## config.mk

```make
export PLATFORM = ihp-sg13g2
export DESIGN_NAME = bcd_counter_scan7seg
export DESIGN_NICKNAME = d
export VERILOG_FILES = /design/src/rtl/bcd7seg_pkg.sv /design/src/rtl/bcd_counter_scan7seg_decade.sv /design/src/rtl/bcd_counter_scan7seg.sv
export SDC_FILE = /design/constraint.sdc
export NUM_CORES = 1
export LEC_CHECK = 0
export ABC_AREA = 0
export CAP_MARGIN = 20
export CORE_UTILIZATION = 53
export DETAILED_ROUTE_END_ITERATION = 10
export DONT_BUFFER_PORTS = 1
export PLACE_DENSITY = 0.73
export SLEW_MARGIN = 0
export SYNTH_ARGS = -nofsm -noshare
export SYNTH_HDL_FRONTEND = slang
export SYNTH_SLANG_ARGS = --single-unit
```

## constraint.sdc

```tcl
create_clock -name CP -period 1.18 [get_ports CP]
set_input_delay 0.059 -clock CP [delete_from_list [all_inputs] [get_ports CP]]
set_output_delay 0.059 -clock CP [all_outputs]
set_load 0.02 [all_outputs]
```

## src/rtl/bcd7seg_pkg.sv

```systemverilog
// Shared segment encodings, BCD decode and scan-divider sizing for the
// multi-decade BCD counter with a multiplexed 7-segment display.
package bcd7seg_pkg;

  localparam logic [7:0] SEG_0   = 8'h3F;
  localparam logic [7:0] SEG_1   = 8'h06;
  localparam logic [7:0] SEG_2   = 8'h5B;
  localparam logic [7:0] SEG_3   = 8'h4F;
  localparam logic [7:0] SEG_4   = 8'h66;
  localparam logic [7:0] SEG_5   = 8'h6D;
  localparam logic [7:0] SEG_6   = 8'h7D;
  localparam logic [7:0] SEG_7   = 8'h07;
  localparam logic [7:0] SEG_8   = 8'h7F;
  localparam logic [7:0] SEG_9   = 8'h6F;
  localparam logic [7:0] SEG_ALL = 8'hFF;
  localparam logic [7:0] SEG_OFF = 8'h00;

  localparam int unsigned SCAN_DIV_DEFAULT = 1000;
  localparam int unsigned SCAN_DIV_W       = $clog2(SCAN_DIV_DEFAULT);

  // A divide-by-1 still needs a 1-bit register to hold the constant 0.
  function automatic int unsigned div_width(input int unsigned n);
    return (n > 1) ? $clog2(n) : 1;
  endfunction

  function automatic logic [7:0] bcd_to_seg(input logic [3:0] nibble);
    case (nibble)
      4'd0:    return SEG_0;
      4'd1:    return SEG_1;
      4'd2:    return SEG_2;
      4'd3:    return SEG_3;
      4'd4:    return SEG_4;
      4'd5:    return SEG_5;
      4'd6:    return SEG_6;
      4'd7:    return SEG_7;
      4'd8:    return SEG_8;
      4'd9:    return SEG_9;
      default: return SEG_OFF;
    endcase
  endfunction

endpackage

```

## src/rtl/bcd_counter_scan7seg_decade.sv

```systemverilog
// One BCD decade: synchronous load (invalid values load as 0), up/down count
// gated by enable and the chained carry/borrow from lower decades.
module bcd_decade
  import bcd7seg_pkg::*;
(
  input  logic       clk,
  input  logic       rst_n,
  input  logic       load,
  input  logic [3:0] load_val,
  input  logic       en,
  input  logic       up,
  input  logic       chain_in,
  output logic       chain_out,
  output logic [3:0] digit
);

  // chain_out is cumulative: all decades up to and including this one are terminal.
  assign chain_out = chain_in & (up ? (digit == 4'd9) : (digit == 4'd0));

  always_ff @(posedge clk or negedge rst_n) begin
    if (!rst_n) begin
      digit <= '0;
    end else if (load) begin
      digit <= (load_val > 4'd9) ? 4'd0 : load_val;
    end else if (en && chain_in) begin
      if (up) digit <= (digit == 4'd9) ? 4'd0 : digit + 4'd1;
      else    digit <= (digit == 4'd0) ? 4'd9 : digit - 4'd1;
    end
  end

endmodule

```

## src/rtl/bcd_counter_scan7seg.sv

```systemverilog
// DIGITS-decade BCD up/down counter with parallel load and terminal count,
// shown on a time-multiplexed 7-segment bus with lamp test and blanking.
module bcd_counter_scan7seg
  import bcd7seg_pkg::*;
#(
  parameter int unsigned DIGITS   = 4,
  parameter int unsigned SCAN_DIV = 1000
) (
  input  logic                  CP,
  input  logic                  MRN,
  input  logic [4*DIGITS-1:0]   Dn,
  input  logic                  PE_N,
  input  logic                  CEP,
  input  logic                  CET,
  input  logic                  UP,
  input  logic                  LT_N,
  input  logic                  BI_N,
  input  logic                  LZB,
  output logic [4*DIGITS-1:0]   Q,
  output logic                  TC,
  output logic [7:0]            Seg,
  output logic [DIGITS-1:0]     Dig
);

  localparam int unsigned DIV_W = div_width(SCAN_DIV);
  localparam int unsigned IDX_W = (DIGITS > 1) ? $clog2(DIGITS) : 1;

  logic [DIGITS:0]   chain;
  logic [DIGITS-1:0] digit_zero;
  logic [DIGITS-1:0] zero_from;
  logic [DIV_W-1:0]  div;
  logic [IDX_W-1:0]  scan_idx;
  logic [3:0]        cur_digit;
  logic [7:0]        seg_nxt;
  logic [DIGITS-1:0] dig_nxt;
  logic              blanked;

  assign chain[0] = 1'b1;

  for (genvar k = 0; k < DIGITS; k++) begin : g_decade
    bcd_decade u_decade (
      .clk       (CP),
      .rst_n     (MRN),
      .load      (!PE_N),
      .load_val  (Dn[4*k +: 4]),
      .en        (CEP & CET),
      .up        (UP),
      .chain_in  (chain[k]),
      .chain_out (chain[k+1]),
      .digit     (Q[4*k +: 4])
    );
    assign digit_zero[k] = (Q[4*k +: 4] == 4'd0);
  end

  assign TC = CET & chain[DIGITS];

  // zero_from[k]: decades k..DIGITS-1 are all zero.
  always_comb begin
    zero_from = '0;
    zero_from[DIGITS-1] = digit_zero[DIGITS-1];
    for (int unsigned i = 1; i < DIGITS; i++) begin
      zero_from[DIGITS-1-i] = digit_zero[DIGITS-1-i] & zero_from[DIGITS-i];
    end
  end

  always_comb begin
    cur_digit = Q[4*scan_idx +: 4];
    blanked   = LZB && (scan_idx != '0) && zero_from[scan_idx];
    dig_nxt   = '0;
    dig_nxt[scan_idx] = 1'b1;
    if (!LT_N)        seg_nxt = SEG_ALL;
    else if (!BI_N)   seg_nxt = SEG_OFF;
    else if (blanked) seg_nxt = SEG_OFF;
    else              seg_nxt = bcd_to_seg(cur_digit);
  end

  always_ff @(posedge CP or negedge MRN) begin
    if (!MRN) begin
      div      <= '0;
      scan_idx <= '0;
      Seg      <= '0;
      Dig      <= '0;
    end else begin
      Seg <= seg_nxt;
      Dig <= dig_nxt;
      if (div == DIV_W'(SCAN_DIV - 1)) begin
        div      <= '0;
        scan_idx <= (scan_idx == IDX_W'(DIGITS - 1)) ? '0 : scan_idx + 1'b1;
      end else begin
        div <= div + 1'b1;
      end
    end
  end

endmodule
```

== After elaboration in Yosys (flattened, before gate mapping) ==
Memory sizes are Yosys's and may differ from the RTL's.
Index checks and enable logic that the tools add are counted.

* Bits of input ports: 25
* Register bits after elaboration: 40
* Word-level logic and storage cells: 92
* ROM bits: 112
* Memories kept: 1

* $lt $le $gt $ge: 6
* Bitwise logic cells: 8
* Add/sub/neg operators: 10
* Equality and inequality tests: 10
* Mux-type cells: 37
* Reductions and logical operators: 11
* Shift operators: 1

{| class="wikitable"
|+ Memory list
! memory !! depth !! bits a word !! rd ports !! clocked after Yosys merged registers in !! write ports !! RTL line !! source
|-
| (no name shown) || 16 || 7 || 1 || 0 || 0 || bcd7seg_pkg.sv:27 || <nowiki>case (nibble)</nowiki>
|}

{| class="wikitable"
|+ Operators with widths
! kind !! count
|-
| 2-to-1 mux 4 bit || 24
|-
| 2-to-1 mux 8 bit || 3
|-
| adder 4 x 1 -> 4 bit, second input constant || 4
|-
| == test 4 bit, second input constant || 4
|-
| greater-than comparator 4 bit, second input constant || 4
|-
| zero test 4 bit || 4
|-
| indexed part select 16 x 5 -> 4 bit || 1
|-
| subtractor 4 x 1 -> 4 bit, second input constant || 4
|-
| adder 10 x 1 -> 10 bit, second input constant || 1
|-
| == test 10 bit, second input constant || 1
|-
| 2-to-1 mux 10 bit || 1
|-
| AND 1 bit || 8
|-
| inequality test 2 x 1 -> 1 bit, second input constant || 4
|-
| logical AND 1 bit || 6
|-
| 2-to-1 mux 1 bit || 6
|-
| < comparator 2 x 3 -> 1 bit, second input constant || 1
|-
| adder 2 x 1 -> 2 bit, second input constant || 1
|-
| binary-select mux 1 bit (select 2 bit) || 1
|-
| demux 1 bit (select 2 bit) || 1
|-
| == test 2 bit, second input constant || 1
|-
| greater-or-equal comparator 2 x 1 -> 1 bit, second input constant || 1
|-
| 2-to-1 mux 2 bit || 1
|-
| nonzero test 2 bit || 1
|}

== Logic depth before layout (Yosys ltp) ==
* Depth in word-level cells: 10
* Depth in mapped cells: 7
* Gate-level depth less buffers: 5

== Hierarchy ==
Synthesis repeated with hierarchy kept, for this count alone.

* Cells, all modules: 334
* Area, all modules: 5,328.7 um^2

{| class="wikitable"
|+ Modules (own cells, without submodules)
! module !! cells each !! instances !! area each (um^2)
|-
| bcd_decade || 56 || 4 || 782.0
|-
| bcd_counter_scan7seg || 110 || 1 || 2,200.8
|}

== Worst setup path before layout ==
No wires, ideal clock.

* Path type: register to register
* Start: reg g_decade[0].u_decade.digit[1]
* End: reg Seg[3]
* Setup slack: 0.014 ns
* Buffers on the path: 1
* Cell stages (with the launch flop): 7
* Data arrival time: 1.038 ns
* Data required time: 1.053 ns
* Cells stage by stage: dfrbpq_1 -> buf_8 -> mux4_1 -> nor2_2 -> mux2_1 -> a21o_1 -> o21ai_1

* Cells in the longest elaborated chain, start to end: 8
* Elaborated cells between the ends (all ways): 10

{| class="wikitable"
|+ RTL lines
! what !! RTL line !! source
|-
| start, declared || bcd_counter_scan7seg_decade.sv:14 || <nowiki>output logic [3:0] digit</nowiki>
|-
| start signal, assigned || bcd_counter_scan7seg_decade.sv:24 || <nowiki>digit <= (load_val > 4'd9) ? 4'd0 : load_val;</nowiki>
|-
| start signal, assigned || bcd_counter_scan7seg_decade.sv:26 || <nowiki>if (up) digit <= (digit == 4'd9) ? 4'd0 : digit + 4'd1;</nowiki>
|-
| start signal, assigned || bcd_counter_scan7seg_decade.sv:27 || <nowiki>else digit <= (digit == 4'd0) ? 4'd9 : digit - 4'd1;</nowiki>
|-
| branches (longest 5 deep; another with memory (16 x 7 bit)) || -- ||
|-
| 2-to-1 mux 8 bit (*) || bcd_counter_scan7seg.sv:73 || <nowiki>else if (blanked) seg_nxt = SEG_OFF;</nowiki>
|-
| 2-to-1 mux 8 bit (*) || bcd_counter_scan7seg.sv:72 || <nowiki>else if (!BI_N) seg_nxt = SEG_OFF;</nowiki>
|-
| 2-to-1 mux 8 bit (*) || bcd_counter_scan7seg.sv:71 || <nowiki>if (!LT_N) seg_nxt = SEG_ALL;</nowiki>
|-
| via seg_nxt[3] || bcd_counter_scan7seg.sv:34 || <nowiki>logic [7:0] seg_nxt;</nowiki>
|-
| end signal, assigned || bcd_counter_scan7seg.sv:84 || <nowiki>Seg <= seg_nxt;</nowiki>
|-
| end, declared || bcd_counter_scan7seg.sv:21 || <nowiki>output logic [7:0] Seg,</nowiki>
|}

Mark *: on every way through the listed nets, which the timed path passes. The select of a mux whose other input is x is not followed.
A chain may end at the register's enable or synchronous reset.

== Final worst setup path ==
* Start: reg g_decade[1].u_decade.digit[0]
* End: out TC

* Cells in the longest elaborated chain, start to end: 6
* Elaborated cells between the ends (all ways): 7

{| class="wikitable"
|+ RTL lines
! what !! RTL line !! source
|-
| start, declared || bcd_counter_scan7seg_decade.sv:14 ||
|-
| start signal, assigned || bcd_counter_scan7seg_decade.sv:24 ||
|-
| start signal, assigned || bcd_counter_scan7seg_decade.sv:26 ||
|-
| start signal, assigned || bcd_counter_scan7seg_decade.sv:27 ||
|-
| == test 4 bit or zero test 4 bit (tied branches) || bcd_counter_scan7seg_decade.sv:18 || <nowiki>assign chain_out = chain_in & (up ? (digit == 4'd9) : (digit == 4'd0));</nowiki>
|-
| 2-to-1 mux 1 bit (*) || bcd_counter_scan7seg_decade.sv:18 ||
|-
| AND 1 bit (*) (3 in series) || bcd_counter_scan7seg_decade.sv:18 ||
|-
| AND 1 bit (*) || bcd_counter_scan7seg.sv:55 || <nowiki>assign TC = CET & chain[DIGITS];</nowiki>
|-
| end, declared || bcd_counter_scan7seg.sv:20 || <nowiki>output logic TC,</nowiki>
|}

Every way passes the cells marked *; elsewhere a longest branch is shown, timed or not.

==> results.json <==
{
  "peakVddDrop_mv": 2.71,
  "netlist.area_leader.share": 0.395,
  "syn_to_final_growth_pct": 13.8,
  "synthCells": 319,
  "setup_violations": 4,
  "fanout_violations": 1,
  "slew_headroom": 0.902,
  "fin_crit_ns": 1.24,
  "status": "complete, but fails checks",
  "dpl.cell_count": 346,
  "dieArea_mm2": 0.0173,
  "power_mw": 3.41,
  "cts_made_buffers": 9,
  "h-tree-depth": 3,
  "reg2regPathDepth": 6,
  "startpoint_type": "flip-flop",
  "grt_max_degree": 41,
  "hold_ws_ns": 0.00541,
  "synth_flop_cell": "dfrbpq_1",
  "switching_power_mw": 0.816,
  "worstMarginPinSlew_ns": 0.245,
  "routed_wirelength_mm": 9.52,
  "synth.area.top_cells": "dfrbpq_1, o21ai_1, mux2_1",
  "fin_crit_sh": 1.05,
  "min_path_type": "input port to flip-flop",
  "taps": 0,
  "synth_cell_types": 37,
  "fin_skew_ns": 0.00634,
  "critical_path_class": "flip-flop to primary output",
  "worst_slack_ns": -0.0583,
  "die_h_um": 132,
  "antenna_found_initial": 0,
  "p_per_area_mw_per_mm2": 605,
  "ant_nets": 0,
  "max_freq_mhz": 808,
  "crit_arrival_ns": 1.18,
  "clock_latency_ns": 0.22,
  "cts-root-buf": "buf_4",
  "yosys_warnings": 1,
  "synth_seq_cells": 40,
  "grt_pass1_wl_mm": 14.6,
  "p_sw_frac": 0.239,
  "synth.most_common_cell": "dfrbpq_1",
  "p_seq_frac": 0.598,
  "min_path_cells": 3,
  "fin_cells": 375,
  "wl_metal3_mm": 3.92,
  "crit_fanout": 4,
  "drive_gt1_frac": 0.117,
  "vias": 2494,
  "drv_cap": 0,
  "clkPwrFrac": 0.167,
  "nets": 402,
  "cts_tree": "done",
  "ff2ff_setup_slack_ns": -0.01,
  "drc": 0,
  "cts_num_sinks": 40,
  "grt-ovfl-total": 0,
  "min_to": "g_decade[0].u_decade.digit[0]$_DFFE_PN0P_",
  "grt_pass1_vias": 2365,
  "reg2reg_from": "g_decade[1].u_decade.digit[0]$_DFFE_PN0P_",
  "syn_area_mm2": 0.00496,
  "start_util": 0.546,
  "cp.required_ns": 1.12,
  "cp-end-kind": "primary output",
  "hold_viol_final": 0,
  "pwr-share-comb": 0.236,
  "path_cells": "and3_1, o21ai_1, nor4_2, nand2_2, nor4_2, buf_2",
  "drtPass1Iterations": 4,
  "synth_area_per_cell_um2": 15.5,
  "critPathMaxStageDelay_ns": 0.21,
  "antennaDiodeCount": 0,
  "first_iter_violations": 170,
  "core_region_area_mm2": 0.00907,
  "ys_seq_area_frac": 0.395,
  "rsz0062_at_grt": "yes",
  "wire_per_inst_um": 25.4,
  "synthTopCellsByCount": "dfrbpq_1, o21ai_1, nand3_1, nor2_1, nand2_1",
  "ios": 54,
  "clockBufferDepth": 2,
  "r2r-end": "g_decade[3].u_decade.digit[2]$_DFFE_PN0P_",
  "slowest_stage": "dfrbpq_2",
  "violations": "max-fanout violations, negative setup slack",
  "synth_nets": 344,
  "vias_per_cell": 6.65,
  "std_cell_rows": 25,
  "post-dp-hpwl_mm": 6.87,
  "min_from": "Dn[3]",
  "port_buffers": 0,
  "cp_common_cell": "nor4_2",
  "gp_congestion": 0.510,
  "internal-power_mw": 2.59,
  "die_w_um": 132,
  "slew_violations": 0,
  "path_clk_slew_ns": 0.04,
  "cellLeakagePower_nw": 246,
  "routedLengthmetal2_mm": 5.28,
  "synth_top_area_cell": "dfrbpq_1",
  "grt_util_all_layers": 0.0729,
  "dr_wl_metal4_um": 323
}
==> power groups by stage <==
stage | Clock [mW] | Sequential (mW) | Combinational [mW]
after floorplan | 0 | 2.06 | 0.524
after global placement | 0 | 2.04 | 0.693
after detailed placement | 0 | 2.05 | 0.713
after CTS | 0.581 | 2.03 | 0.757
after global routing | 0.634 | 2.05 | 0.876
final | 0.568 | 2.04 | 0.803
==> worst max-delay path by stage <==
stage                                              startpoint                                         to  slack [ns]  cells after the start
floorplan           g_decade[0].u_decade.digit[1]$_DFFE_PN0P_                           Seg[3]$_DFF_PN0_        0.01                      6
global placement                      scan_idx[0]$_DFFE_PN0P_                           Seg[3]$_DFF_PN0_        0.07                      6
detailed placement  g_decade[1].u_decade.digit[0]$_DFFE_PN0P_  g_decade[3].u_decade.digit[2]$_DFFE_PN0P_        0.02                      5
CTS                 g_decade[1].u_decade.digit[0]$_DFFE_PN0P_                                         TC       -0.02                      6
global route        g_decade[1].u_decade.digit[0]$_DFFE_PN0P_                                         TC       -0.13                      6
finish              g_decade[1].u_decade.digit[0]$_DFFE_PN0P_                                         TC       -0.06                      6
==> metal layers <==
layer / vias to the layer above / part of all wire / GRT usage
Metal4: 0 / 0.034 / 0.00109
Metal3: 77 / 0.41 / 0.107
Metal5: - / 0 / 0
Metal2: 1130 / 0.55 / 0.195
Metal1: 1287 / - / -
==> per-stage QoR <==
| stage | worst slack [ns] | instance area [um^2] | TNS, ns | utilization |
|---|---|---|---|---|
| finish | -0.0583 | 5640 | -0.0681 | 0.622 |
| global route | -0.134 | 5640 | -0.323 | 0.622 |
| CTS | -0.0155 | 5550 | -0.0155 | 0.611 |
| detailed placement | 0.0225 | 5120 | 0 | 0.565 |
| global placement | 0.0708 | 5120 | 0 | 0.565 |
| floorplan | 0.0143 | 4960 | 0 | - |
==> cell usage in the layout (no fill, tap or decap), drive strengths merged, types with 6 or more instances in the layout <==
cell type / count
a21o: 6
a21oi: 14
a221oi: 12
and2: 11
buf: 63
dfrbpq: 40
dlygate4sd3: 16
inv: 14
mux2: 14
nand2: 18
nand2b: 13
nand3: 20
nor2: 21
nor2b: 9
nor4: 10
o21ai: 39
or2: 6
xnor2: 12
xor2: 7
==> cell families after synthesis <==
family          Yosys count  share of synthesized area
simple gates            129                      0.244
compound gates           76                      0.160
flops                    40                      0.395
buf+inv                  37                     0.0630
xor+xnor                 19                     0.0557
mux                      18                     0.0820
==> state kept, by name (all words and copies together) (netlist names) <==
| register | flops |
|---|---|
| scan_idx | 2 |
| Seg | 8 |
| div | 10 |
| Dig | 4 |
| g_decade.u_decade.digit | 16 |
==> final cells by class <==
class                      count  area, um^2
clock buffer                   9         131
fill                         472        3430
inverter                      14        76.2
multi-input combinational    242        2710
sequential                    40        1970
timing repair buffer          70         753
==> repair_timing <==
item | 4_1_cts | 5_1_grt
endpoints found under the hold margin | 58 | 40
pin swaps | 5 | 1
setup buffers | 2 | 2
hold buffers | 16 | 1
setup endpoints to repair | 1 | 16
gates resized for setup | 5 | 13
==> critical path, delay by kind of cell, from the launching register on <==
kind	cells	cell delay, ns
buf+inv	1	0.13
simple gates	4	0.54
compound gates	1	0.08
flops	1	0.21
Note: power is estimated with default switching activity, not from simulation.
